File: src/rtl/control_unit.sv
// Multi-cycle control sequencer: fetch in T0-T2, opcode-specific execute in T3-T7.
// Optional macro CU_MUL_EN enables the mul sequence; without it opcode 01111 decodes as illegal.
module control_unit (
    input  logic        Clock,
    input  logic        Clear,
    input  logic [31:0] IR,
    input  logic        CON,
    input  logic        Stop,
    output logic        PCout,
    output logic        PCin,
    output logic        IncPC,
    output logic        IRin,
    output logic        MARin,
    output logic        MDRin,
    output logic        MDRout,
    output logic        Read,
    output logic        wren,
    output logic        Yin,
    output logic        Zhighin,
    output logic        Zlowin,
    output logic        Zhighout,
    output logic        Zlowout,
    output logic        HIin,
    output logic        HIout,
    output logic        LOin,
    output logic        LOout,
    output logic        Gra,
    output logic        Grb,
    output logic        Grc,
    output logic        Rin,
    output logic        Rout,
    output logic        BAout,
    output logic        Cout,
    output logic        conInput,
    output logic        InPortout,
    output logic        outPortEnable,
    output logic [3:0]  ctrl,
    output logic        Run,
    output logic        Illegal
);
    typedef enum logic [3:0] {
        S_IDLE, S_T0, S_T1, S_T2, S_T3, S_T4, S_T5, S_T6, S_T7, S_HALT
    } state_t;

    localparam logic [4:0] OP_LD   = 5'b00000, OP_LDI  = 5'b00001, OP_ST   = 5'b00010;
    localparam logic [4:0] OP_ADD  = 5'b00011, OP_SUB  = 5'b00100, OP_AND  = 5'b00101;
    localparam logic [4:0] OP_OR   = 5'b00110, OP_ADDI = 5'b01100, OP_ANDI = 5'b01101;
    localparam logic [4:0] OP_ORI  = 5'b01110, OP_MUL  = 5'b01111, OP_BR   = 5'b10010;
    localparam logic [4:0] OP_JR   = 5'b10100, OP_IN   = 5'b10110, OP_OUT  = 5'b10111;
    localparam logic [4:0] OP_MFHI = 5'b11000, OP_MFLO = 5'b11001, OP_NOP  = 5'b11010;
    localparam logic [4:0] OP_HALT = 5'b11011;

    state_t     state_q, state_d;
    logic [4:0] opcode;
    logic       unused_ir;
    logic       is_r, is_i, is_ldi, is_ld, is_st, is_mul, is_br, is_halt, is_undef;
    logic [3:0] alu_op;

    assign opcode    = IR[31:27];
    assign unused_ir = ^IR[26:0];

    always_ff @(posedge Clock or negedge Clear) begin
        if (!Clear) state_q <= S_IDLE;
        else        state_q <= state_d;
    end

    always_comb begin
        is_r = 1'b0; is_i = 1'b0; is_ldi = 1'b0; is_ld = 1'b0; is_st = 1'b0;
        is_mul = 1'b0; is_br = 1'b0; is_halt = 1'b0; is_undef = 1'b0;
        alu_op = 4'd0;
        case (opcode)
            OP_ADD:  begin is_r = 1'b1; alu_op = 4'd0; end
            OP_SUB:  begin is_r = 1'b1; alu_op = 4'd1; end
            OP_AND:  begin is_r = 1'b1; alu_op = 4'd2; end
            OP_OR:   begin is_r = 1'b1; alu_op = 4'd3; end
            OP_ADDI: begin is_i = 1'b1; alu_op = 4'd0; end
            OP_ANDI: begin is_i = 1'b1; alu_op = 4'd2; end
            OP_ORI:  begin is_i = 1'b1; alu_op = 4'd3; end
            OP_LDI:  is_ldi = 1'b1;
            OP_LD:   is_ld = 1'b1;
            OP_ST:   is_st = 1'b1;
`ifdef CU_MUL_EN
            OP_MUL:  is_mul = 1'b1;
`else
            OP_MUL:  is_undef = 1'b1;
`endif
            OP_BR:   is_br = 1'b1;
            OP_HALT: is_halt = 1'b1;
            OP_JR, OP_IN, OP_OUT, OP_MFHI, OP_MFLO, OP_NOP: ;
            default: is_undef = 1'b1;
        endcase
    end

    always_comb begin
        state_d = state_q;
        PCout = 1'b0; PCin = 1'b0; IncPC = 1'b0; IRin = 1'b0; MARin = 1'b0;
        MDRin = 1'b0; MDRout = 1'b0; Read = 1'b0; wren = 1'b0; Yin = 1'b0;
        Zhighin = 1'b0; Zlowin = 1'b0; Zhighout = 1'b0; Zlowout = 1'b0;
        HIin = 1'b0; HIout = 1'b0; LOin = 1'b0; LOout = 1'b0;
        Gra = 1'b0; Grb = 1'b0; Grc = 1'b0; Rin = 1'b0; Rout = 1'b0;
        BAout = 1'b0; Cout = 1'b0; conInput = 1'b0; InPortout = 1'b0;
        outPortEnable = 1'b0; ctrl = 4'd0; Illegal = 1'b0;
        Run = (state_q != S_IDLE) && (state_q != S_HALT);
        case (state_q)
            S_IDLE: state_d = S_T0;
            // Stop suppresses the fetch strobes so the PC is not advanced on the way into HALT
            S_T0: begin
                if (Stop) state_d = S_HALT;
                else begin
                    PCout = 1'b1; MARin = 1'b1; IncPC = 1'b1;
                    state_d = S_T1;
                end
            end
            S_T1: begin Read = 1'b1; MDRin = 1'b1; state_d = S_T2; end
            S_T2: begin MDRout = 1'b1; IRin = 1'b1; state_d = S_T3; end
            S_T3: begin
                state_d = S_T4;
                if (is_r || is_i) begin
                    Grb = 1'b1; Rout = 1'b1; Yin = 1'b1;
                end else if (is_ldi || is_ld || is_st) begin
                    Grb = 1'b1; BAout = 1'b1; Yin = 1'b1;
                end else if (is_mul) begin
                    Gra = 1'b1; Rout = 1'b1; Yin = 1'b1;
                end else if (is_br) begin
                    Gra = 1'b1; Rout = 1'b1; conInput = 1'b1;
                end else if (is_halt) begin
                    state_d = S_HALT;
                end else if (is_undef) begin
                    Illegal = 1'b1; state_d = S_T0;
                end else begin
                    state_d = S_T0;
                    case (opcode)
                        OP_JR:   begin Gra = 1'b1; Rout = 1'b1; PCin = 1'b1; end
                        OP_IN:   begin InPortout = 1'b1; Gra = 1'b1; Rin = 1'b1; end
                        OP_OUT:  begin Gra = 1'b1; Rout = 1'b1; outPortEnable = 1'b1; end
                        OP_MFHI: begin HIout = 1'b1; Gra = 1'b1; Rin = 1'b1; end
                        OP_MFLO: begin LOout = 1'b1; Gra = 1'b1; Rin = 1'b1; end
                        default: ;
                    endcase
                end
            end
            S_T4: begin
                state_d = S_T5;
                if (is_r) begin
                    Grc = 1'b1; Rout = 1'b1; ctrl = alu_op; Zlowin = 1'b1;
                end else if (is_i) begin
                    Cout = 1'b1; ctrl = alu_op; Zlowin = 1'b1;
                end else if (is_ldi || is_ld || is_st) begin
                    Cout = 1'b1; Zlowin = 1'b1;
                end else if (is_mul) begin
                    Grb = 1'b1; Rout = 1'b1; ctrl = 4'd4; Zhighin = 1'b1; Zlowin = 1'b1;
                end else if (is_br) begin
                    PCout = 1'b1; Yin = 1'b1;
                end else begin
                    state_d = S_T0;
                end
            end
            S_T5: begin
                state_d = S_T6;
                if (is_r || is_i || is_ldi) begin
                    Zlowout = 1'b1; Gra = 1'b1; Rin = 1'b1; state_d = S_T0;
                end else if (is_ld || is_st) begin
                    Zlowout = 1'b1; MARin = 1'b1;
                end else if (is_mul) begin
                    Zlowout = 1'b1; LOin = 1'b1;
                end else if (is_br) begin
                    Cout = 1'b1; Zlowin = 1'b1;
                end else begin
                    state_d = S_T0;
                end
            end
            S_T6: begin
                state_d = S_T0;
                if (is_ld) begin
                    Read = 1'b1; MDRin = 1'b1; state_d = S_T7;
                end else if (is_st) begin
                    Gra = 1'b1; Rout = 1'b1; MDRin = 1'b1; state_d = S_T7;
                end else if (is_mul) begin
                    Zhighout = 1'b1; HIin = 1'b1;
                end else if (is_br && CON) begin
                    Zlowout = 1'b1; PCin = 1'b1;
                end
            end
            S_T7: begin
                state_d = S_T0;
                if (is_ld) begin
                    MDRout = 1'b1; Gra = 1'b1; Rin = 1'b1;
                end else if (is_st) begin
                    wren = 1'b1;
                end
            end
            S_HALT: state_d = S_HALT;
            default: state_d = S_IDLE;
        endcase
    end
endmodule

File: config.mk
export PLATFORM = asap7
export DESIGN_NAME = control_unit
export DESIGN_NICKNAME = d
export VERILOG_FILES = /design/src/rtl/control_unit.sv
export SDC_FILE = /design/constraint.sdc
export NUM_CORES = 1
export LEC_CHECK = 0
export ABC_AREA = 1
export BUFFER_PORTS_ARGS = -buffer_cell BUFx3_ASAP7_75t_R
export CAP_MARGIN = 40
export CORE_UTILIZATION = 47
export CORNER = TC
export DETAILED_ROUTE_END_ITERATION = 12
export PLACE_DENSITY = 0.82
export SYNTH_ARGS = -nofsm -noshare
export SYNTH_HDL_FRONTEND = slang
export SYNTH_SLANG_ARGS = --single-unit
File: constraint.sdc
# times in ps, capacitances in fF
create_clock -name Clock -period 336 [get_ports Clock]
set_clock_uncertainty 5 [all_clocks]
set_input_delay 0 -clock Clock [delete_from_list [all_inputs] [get_ports Clock]]
set_output_delay 0 -clock Clock [all_outputs]
set_load 0.5 [all_outputs]
==> results of run 1 <==
-- layer usage --
layer | up-vias | track usage (%)
M1 | 551 | -
M2 | 688 | 13.6
M3 | 80 | 17.3
M4 | 29 | 2.82
M5 | 0 | 2.14
M6 | 0 | 0
M7 | - | 0
-- synthesized netlist by cell type, types with 2 or more instances --
cell type	instances
OR2x2	2
INVx1	19
AO21x1	3
BUFx6f	2
DFFASRHQNx1	4
AND4x1	2
NAND2x2	4
NOR2x1	14
INVx2	3
AND3x1	10
NOR3x1	6
INVx3	2
BUFx2	7
OAI21x1	4
NAND2x1	27
NAND3x1	8
NOR2x2	6
AND2x2	6
OR3x1	4
AOI21x1	7
-- power by group --
group	internal, W	switching [W]	leakage [nW]
clock	0.00000897	0.00000559	0.205
sequential	0.0000217	0.0000108	0.656
combinational	0.0000505	0.0000612	18.0
total	0.0000812	0.0000776	18.9
-- cell type report --
| type | count | area (sq um) |
|---|---|---|
| inverter | 24 | 1.15 |
| tie | 10 | 0.437 |
| sequential | 4 | 1.52 |
| tap | 42 | 1.22 |
| clock buffer | 3 | 0.219 |
| timing repair buffer | 41 | 3.53 |
| multi-input combinational | 113 | 12.6 |
| fill | 202 | 12.7 |
-- through the flow --
| step | worst slack, ps | power, W |
|---|---|---|
| after floorplan | 73.6 | 0.000117 |
| after global placement | 57.9 | 0.000142 |
| after detailed placement | 51.6 | 0.000144 |
| after CTS | 36.1 | 0.000159 |
| after global routing | 27.2 | 0.000165 |
| final | 39.2 | 0.000159 |
-- cell families after synthesis --
group | Yosys count | synth area share [%]
AND/OR/NAND/NOR | 94 | 62.5
buffers and inverters | 35 | 14.1
AO/OA/AOI/OAI | 17 | 11.7
flip-flops | 4 | 9.15
XOR/XNOR | 2 | 2.02
other | 2 | 0.528
-- worst max-delay path by stage --
stage / startpoint / to / slack [ps] / cells after the start
floorplan: state_q[2]$_DFF_PN0_ / state_q[2]$_DFF_PN0_ / 74 / 9
global placement: state_q[2]$_DFF_PN0_ / state_q[2]$_DFF_PN0_ / 58 / 9
detailed placement: state_q[2]$_DFF_PN0_ / state_q[2]$_DFF_PN0_ / 52 / 9
CTS: state_q[2]$_DFF_PN0_ / Gra / 36 / 8
global route: state_q[2]$_DFF_PN0_ / Gra / 27 / 8
finish: state_q[2]$_DFF_PN0_ / Gra / 39 / 8
-- tightest hold or removal path: stages --
cell	delay [ps]
BUFx3	12
INVx1	8
AND3x1	21
NOR2x1	12
NAND2x1	9
==> reports/metrics.csv, run 1 <==
metric,value,unit
crit start category,flip-flop,
vias,1348,
r2r endpoint,state_q[2]$_DFF_PN0_,
R2R depth,9,
most frequent cells in the layout,"BUFx3, NAND2x1, INVx1",
area share of the largest cell type after synthesis,14.2,%
Detailed Route WL,354,um
crit-path cells,INVx2 -> NAND2x2 -> INVx1 -> AND2x2 -> AND3x1 -> NOR3x1 -> NAND3x1 -> BUFx3,
Syn-to-layout area delta,25.0,%
routed wl M3,195,um
post-synthesis sequential area ratio,9.15,%
LEAKAGE,18.9,nW
Power Density,7670,nW/um^2
total of max-cap violations,0,
# IOs,70,
row cnt,21,
Util after Layout,62.1,%
routability cong.,0.491,
YS warnings,1,
Layout Nets,233,
Crit path largest cell delay,69,ps
type of the most critical hold path,in2reg,
PortBufs,36,
hpwl dp,314,um
DRT Pass-1 Iters,3,
Gate Count Post-Synth,154,
crit-path leading delay family,simple AND/OR/NAND/NOR gates,
final count of pins violating max slew,0,
DRC viols,0,
CP Data Required Time,331,ps
CTS tree,built,
Initial DRC Count,11,
Inst Count DP,230,
largest area contributor in the netlist,NAND2x1,
status,finished clean,
Die Span X,7.94,um
Finished Cell Area,20.7,sq um
CP endpoint kind,output port,
layout cell share with drive strength beyond 1,36.9,%
internal reg-to-reg setup slack,59,ps
CTS buffer count,3,
RR Startpoint,state_q[2]$_DFF_PN0_,
M4 routed WL,33,um
cell area after synthesis,16.6,sq um
vias in the first global route,1404,
Routed wire per std cell,1.49,um
"CTS clk-pin slew, worst paths",9,ps
"Slowest-stage cell, CP",DFFASRHQNx1,
Hold Slack,10.8,ps
starting density of the core,49.7,%
fin crit period,297,ps
grt ovf,0,
WP buf/inv,3,
n_diodes,0,
GRT Util Overall,7.47,%
Area after DPL,20.2,sq um
"commonest non-fill, non-tap cell in the layout",BUFx3,
Synth area leaders,"NAND2x1, DFFASRHQNx1, NAND3x1, NOR2x1, NOR3x1",
Final Non-Filler Cells,237,
DRT M2 WL,107,um
Sinks on Clock Net,4,
Synth cell types,34,
top_reg_cell synth,DFFASRHQNx1,
Via density,5.69,
CP Data Arrival Time,292,ps
Setup Viol. Count Final,0,
#FFs+latches synth,4,
Highest Clock Rate,3370,MHz
post-route ant nets,0,
Worst Hold Path EP,state_q[1]$_DFF_PN0_,
ys async rst share,100,%
RSZ-0062 raised after global routing,false,
critical path type,reg2out,
HP Start,Stop,
DIE HEIGHT,7.94,um
first-pass GRT wire length,595,um
largest net degree at the start of global routing,13,
worst slew pin tran,65.3,ps
worst hold path depth,5,
Post-CTS Hold Fix Bufs,4,
clk buf depth,2,
worst vdd ir,0.00590,V
Root Buffer,BUFx2,
Slew HR,79.6,%
fin crit share,88.3,%
DIE AREA,63.0,sq um
worst-path maximum fanout,5,
Fin. Hold Viols,0,
H-tree depth,1,
total setup buffers inserted after CTS,0,
max FFs per register,4,
Top reg by flops,state_q,
CTS resizes,0,
post-synthesis average cell area,0.108,sq um
Final TNS setup,0,ps
core area,33.4,sq um
uppermost layer routed,M5,
"Clk Latency, worst-skew pair",35,ps
Largest regs,state_q x4,
(Power assumes the default switching activity.)
==> run 2: changes to the inputs <==
--- a/config.mk
+++ b/config.mk
@@ -12,6 +12,7 @@
 export CORNER = TC
 export DETAILED_ROUTE_END_ITERATION = 12
 export PLACE_DENSITY = 0.82
+export SLEW_MARGIN = 40
 export SYNTH_ARGS = -nofsm -noshare
 export SYNTH_HDL_FRONTEND = slang
 export SYNTH_SLANG_ARGS = --single-unit
==> constraint.sdc (replaced) <==
# times in ps, capacitances in fF
create_clock -name Clock -period 300 [get_ports Clock]
set_clock_uncertainty 5 [all_clocks]
set_input_delay 0 -clock Clock [delete_from_list [all_inputs] [get_ports Clock]]
set_output_delay 0 -clock Clock [all_outputs]
set_load 0.5 [all_outputs]
==> run 2 against run 1 <==
  * Sequential power barely moved
  * Hold slack got worse by 0.25 ps
  * Utilization rose by 1.1 points
  * Largest cell class unchanged
  * Die area did not move
  * Critical endpoint unchanged
  * Wire length fell by 0.56%
  * First-iteration DRC count rose by 55%
  * Cell count rose by 1.7%
  * Non-clock buffer count rose by 4
  * Clock-buffer cell count did not move
==> reports/metrics.csv, run 2 (synthesized netlist as in run 1, its figures left out) <==
metric,value,unit
status,finished clean,
Placement Setup Slack,35.1,ps
fin crit share,95.6,%
GRT Util Overall,7.42,%
core area,33.4,sq um
LEAKAGE,19.6,nW
max FFs per register,4,
vias in the first global route,1411,
DIE AREA,63.0,sq um
hpwl dp,319,um
DRT Pass-1 Iters,3,
Layout Nets,237,
"commonest non-fill, non-tap cell in the layout",BUFx3,
Power Density,8760,nW/um^2
post-route ant nets,0,
final setup margin,13.3,ps
starting density of the core,49.7,%
"CTS clk-pin slew, worst paths",9,ps
Largest regs,state_q x4,
layout cell share with drive strength beyond 1,38.7,%
most frequent cells in the layout,"BUFx3, NAND2x1, INVx1",
Fin. Hold Viols,0,
Via density,5.54,
# IOs,70,
CP endpoint kind,output port,
PortBufs,36,
Highest Clock Rate,3490,MHz
crit-path cells,INVx2 -> NAND2x2 -> INVx1 -> AND2x2 -> AND3x2 -> NOR3x1 -> NAND3x1 -> BUFx3,
CTS buffer count,3,
row cnt,21,
worst-path maximum fanout,5,
Detailed Route WL,352,um
final count of pins violating max slew,0,
worst vdd ir,0.00698,V
Slew HR,80.5,%
CP Data Required Time,295,ps
Sinks on Clock Net,4,
CP Data Arrival Time,282,ps
Syn-to-layout area delta,27.2,%
largest net degree at the start of global routing,13,
Setup Viol. Count Final,0,
Root Buffer,BUFx2,
CTS tree,built,
"Clk Latency, worst-skew pair",34,ps
crit start category,flip-flop,
grt ovf,0,
Final TNS setup,0,ps
critical path type,reg2out,
type of the most critical hold path,in2reg,
DIE HEIGHT,7.94,um
fin crit period,287,ps
DRC viols,0,
worst slew pin tran,62.4,ps
total of max-cap violations,0,
RSZ-0062 raised after global routing,false,
vias,1336,
n_diodes,0,
routability cong.,0.498,
Initial DRC Count,17,
clk buf depth,2,
Crit path largest cell delay,67,ps
Top reg by flops,state_q,
Die Span X,7.94,um
first-pass GRT wire length,594,um
Routed wire per std cell,1.46,um
Tot Pwr,0.000185,W
H-tree depth,1,
"Slowest-stage cell, CP",DFFASRHQNx1,
-- run 2: changes by cell type in the layout (fill, tap and decap cells not counted) --
cell / previous run / this run
AND3x1: 10 / 9
AND3x2: 0 / 1
BUFx3: 37 / 41
-- run 2: path summary, 6_finish.rpt --
kind                       cells past startpoint  slack [ps]            startpoint                   end
min in group asynchronous                      5          15                 Clear  state_q[0]$_DFF_PN0_
max in group asynchronous                      5         259                 Clear  state_q[3]$_DFF_PN0_
hold / removal                                 5          11                  Stop  state_q[1]$_DFF_PN0_
hold reg to reg                                3          89  state_q[1]$_DFF_PN0_  state_q[0]$_DFF_PN0_
setup reg to reg                               8          44  state_q[2]$_DFF_PN0_  state_q[2]$_DFF_PN0_
setup / recovery                               8          13  state_q[2]$_DFF_PN0_                   Gra
-- run 2: report_power, final --
group	switching (W)	internal, W	total [W]	leakage [nW]
sequential	0.00000850	0.0000243	0.0000328	0.656
combinational	0.0000732	0.0000628	0.000136	18.7
clock	0.00000572	0.0000100	0.0000157	0.205
total	0.0000874	0.0000972	0.000185	19.6
-- run 2: per-layer routing --
| layer | wire (um) | GRT usage [%] |
|---|---|---|
| M7 | 0 | 0 |
| M6 | 0 | 0 |
| M5 | 22 | 2.14 |
| M4 | 29 | 2.48 |
| M3 | 189 | 17.5 |
| M2 | 110 | 13.5 |
-- run 2: final cells by class --
cell class / instances / area (sq um)
well taps: 42 / 1.22
repair buffers: 45 / 3.88
fillers: 205 / 12.3
clock buffers: 3 / 0.219
tie cells: 10 / 0.437
flip-flops and latches: 4 / 1.52
inverters: 24 / 1.15
multi-input cells: 113 / 12.7
-- run 2: critical path: cells and delay by family, from the launching register on --
family,cells,cell delay [ps]
buffers and inverters,3,60
DFF,1,67
and+or+nand+nor,5,119
-- run 2: repair_timing --
item | in CTS | in global routing
hold buffers | 4 | 0
gates resized for setup | 0 | 1
endpoints found under the hold margin | 4 | 0
setup buffers | 0 | 1
setup endpoints to repair | 0 | 1
-- run 2: stage by stage --
stage | cells | util (%) | area, sq um | hold WS (ps)
after floorplan | 162 | - | 16.9 | -26.2
after global placement | 233 | 61.3 | 20.5 | -12.3
after detailed placement | 233 | 61.3 | 20.5 | -12.0
after CTS | 240 | 62.9 | 21.0 | 10.8
after global routing | 241 | 63.2 | 21.1 | 11.9
final | 241 | 63.2 | 21.1 | 10.6
==> run 3: changes to the inputs <==
--- a/config.mk
+++ b/config.mk
@@ -11,6 +11,7 @@
 export CORE_UTILIZATION = 47
 export CORNER = TC
 export DETAILED_ROUTE_END_ITERATION = 12
+export HOLD_SLACK_MARGIN = 15.0
 export PLACE_DENSITY = 0.82
 export SLEW_MARGIN = 40
 export SYNTH_ARGS = -nofsm -noshare
==> run 3 against run 2 <==
  * Utilization grew 0.44 points
  * Worst setup slack lost 0.52 ps
  * Register-to-register slack is essentially flat
  * Sequential power is essentially flat
  * Via count grew 1.9%
  * Critical path type unchanged
  * Combinational power is essentially flat
  * Non-clock buffer count grew 2
  * Fmax shrank 0.18%
  * Hold slack gained 16 ps
==> reports/metrics.csv, run 3 (synthesized netlist as in run 1, its figures left out) <==
metric,value,unit
status,finished clean,
LEAKAGE,19.7,nW
RSZ-0062 raised after global routing,false,
Layout Nets,239,
CTS tree,built,
final count of pins violating max slew,0,
critical path type,reg2out,
type of the most critical hold path,in2reg,
total of max-cap violations,0,
layout cell share with drive strength beyond 1,39.3,%
filler instances,205,
worst vdd ir,0.00699,V
Setup Viol. Count Final,0,
Pint,0.0000975,W
CP endpoint kind,output port,
switching power,0.0000877,W
Hold Slack,26.3,ps
Util after Layout,63.6,%
"commonest non-fill, non-tap cell in the layout",BUFx3,
Via density,5.60,
vias in the first global route,1423,
grt ovf,0,
Switching Share,47.3,%
Power Density,8730,nW/um^2
"Clk Latency, worst-skew pair",34,ps
fin crit period,287,ps
Initial DRC Count,13,
CTS buffer count,3,
first-pass GRT wire length,596,um
hpwl dp,319,um
PortBufs,36,
core area,33.4,sq um
DIE AREA,63.0,sq um
Final Non-Filler Cells,243,
CP Data Required Time,295,ps
GRT Util Overall,7.45,%
CP Data Arrival Time,282,ps
clock share of power,8.5,%
Sinks on Clock Net,4,
largest net degree at the start of global routing,13,
GRT Max-Usage Layer,M3,
Routed wire per std cell,1.47,um
DRT Pass-1 Iters,2,
fin crit share,95.7,%
Root Buffer,BUFx2,
H-tree depth,1,
Fin. Hold Viols,0,
DIE HEIGHT,7.94,um
worst-path maximum fanout,5,
Slew HR,80.5,%
Top reg by flops,state_q,
Final TNS setup,0,ps
# IOs,70,
post-route ant nets,0,
n_diodes,0,
crit start category,flip-flop,
Detailed Route WL,357,um
Flop pwr share,17.7,%
footprint of the multi-input gates,12.7,sq um
most frequent cells in the layout,"BUFx3, NAND2x1, INVx1",
worst slew pin tran,62.4,ps
M2 global-route usage,13.4,%
max FFs per register,4,
Highest Clock Rate,3480,MHz
Syn-to-layout area delta,28.1,%
vias,1362,
global-route track usage on M4,2.55,%
combinational share of power,73.8,%
GR M3 Demand/Resource,17.6,%
Largest regs,state_q x4,
register area,1.52,sq um
routability cong.,0.498,
starting density of the core,49.7,%
clk buf depth,2,
row cnt,21,
Die Span X,7.94,um
"CTS clk-pin slew, worst paths",9,ps
Inst Count DP,233,
DRC viols,0,
==> run 3: routing by layer <==
layer / wire (um) / vias to the layer above
M7: 0 / -
M1: - / 563
M2: 114 / 696
M3: 191 / 74
M5: 22 / 0
M4: 29 / 29
M6: 0 / 0
==> run 3: path summary, 6_finish.rpt <==
| path | startpoint | endpoint | slack [ps] | cells past startpoint |
|---|---|---|---|---|
| setup / recovery | state_q[2]$_DFF_PN0_ | Gra | 13 | 8 |
| hold reg to reg | state_q[1]$_DFF_PN0_ | state_q[0]$_DFF_PN0_ | 89 | 3 |
| min in group asynchronous | Clear | state_q[0]$_DFF_PN0_ | 30 | 6 |
| setup reg to reg | state_q[2]$_DFF_PN0_ | state_q[2]$_DFF_PN0_ | 43 | 8 |
| hold / removal | Stop | state_q[1]$_DFF_PN0_ | 26 | 6 |
| max in group asynchronous | Clear | state_q[3]$_DFF_PN0_ | 243 | 6 |
==> run 3: power groups by stage <==
stage                     registers (W)  clock network, W  logic (W)
after CTS                     0.0000332         0.0000160   0.000135
after floorplan               0.0000351                 0  0.0000957
after global placement        0.0000330                 0   0.000132
after detailed placement      0.0000334                 0   0.000134
after global routing          0.0000334         0.0000170   0.000143
final                         0.0000328         0.0000158   0.000137
==> run 3: layout make-up <==
cell class | count | area share, %
Tap cell | 42 | 5.77
Sequential cell | 4 | 7.14
Inverter | 24 | 5.43
Clock buffer | 3 | 1.03
Multi-Input combinational cell | 113 | 59.6
Tie cell | 10 | 2.06
Timing Repair Buffer | 47 | 19.0
==> run 3: stage by stage <==
| step | total power [W] | area [sq um] | setup WS (ps) |
|---|---|---|---|
| after floorplan | 0.000131 | 16.9 | 37.6 |
| after global placement | 0.000165 | 20.5 | 38.0 |
| after detailed placement | 0.000167 | 20.5 | 35.1 |
| after CTS | 0.000184 | 21.1 | 4.81 |
| after global routing | 0.000193 | 21.2 | 2.63 |
| final | 0.000185 | 21.2 | 12.8 |
==> run 3: repair_timing <==
action	CTS	global route
gates resized for setup	0	1
setup endpoints to repair	0	1
setup buffers	0	1
hold buffers	6	0
endpoints found under the hold margin	5	0
==> run 3: worst max-delay path, cell delays in order (launching register included) <==
cell	delay [ps]
DFFASRHQNx1	67
INVx2	21
NAND2x2	14
INVx1	19
AND2x2	33
AND3x2	37
NOR3x1	17
NAND3x1	19
BUFx3	21
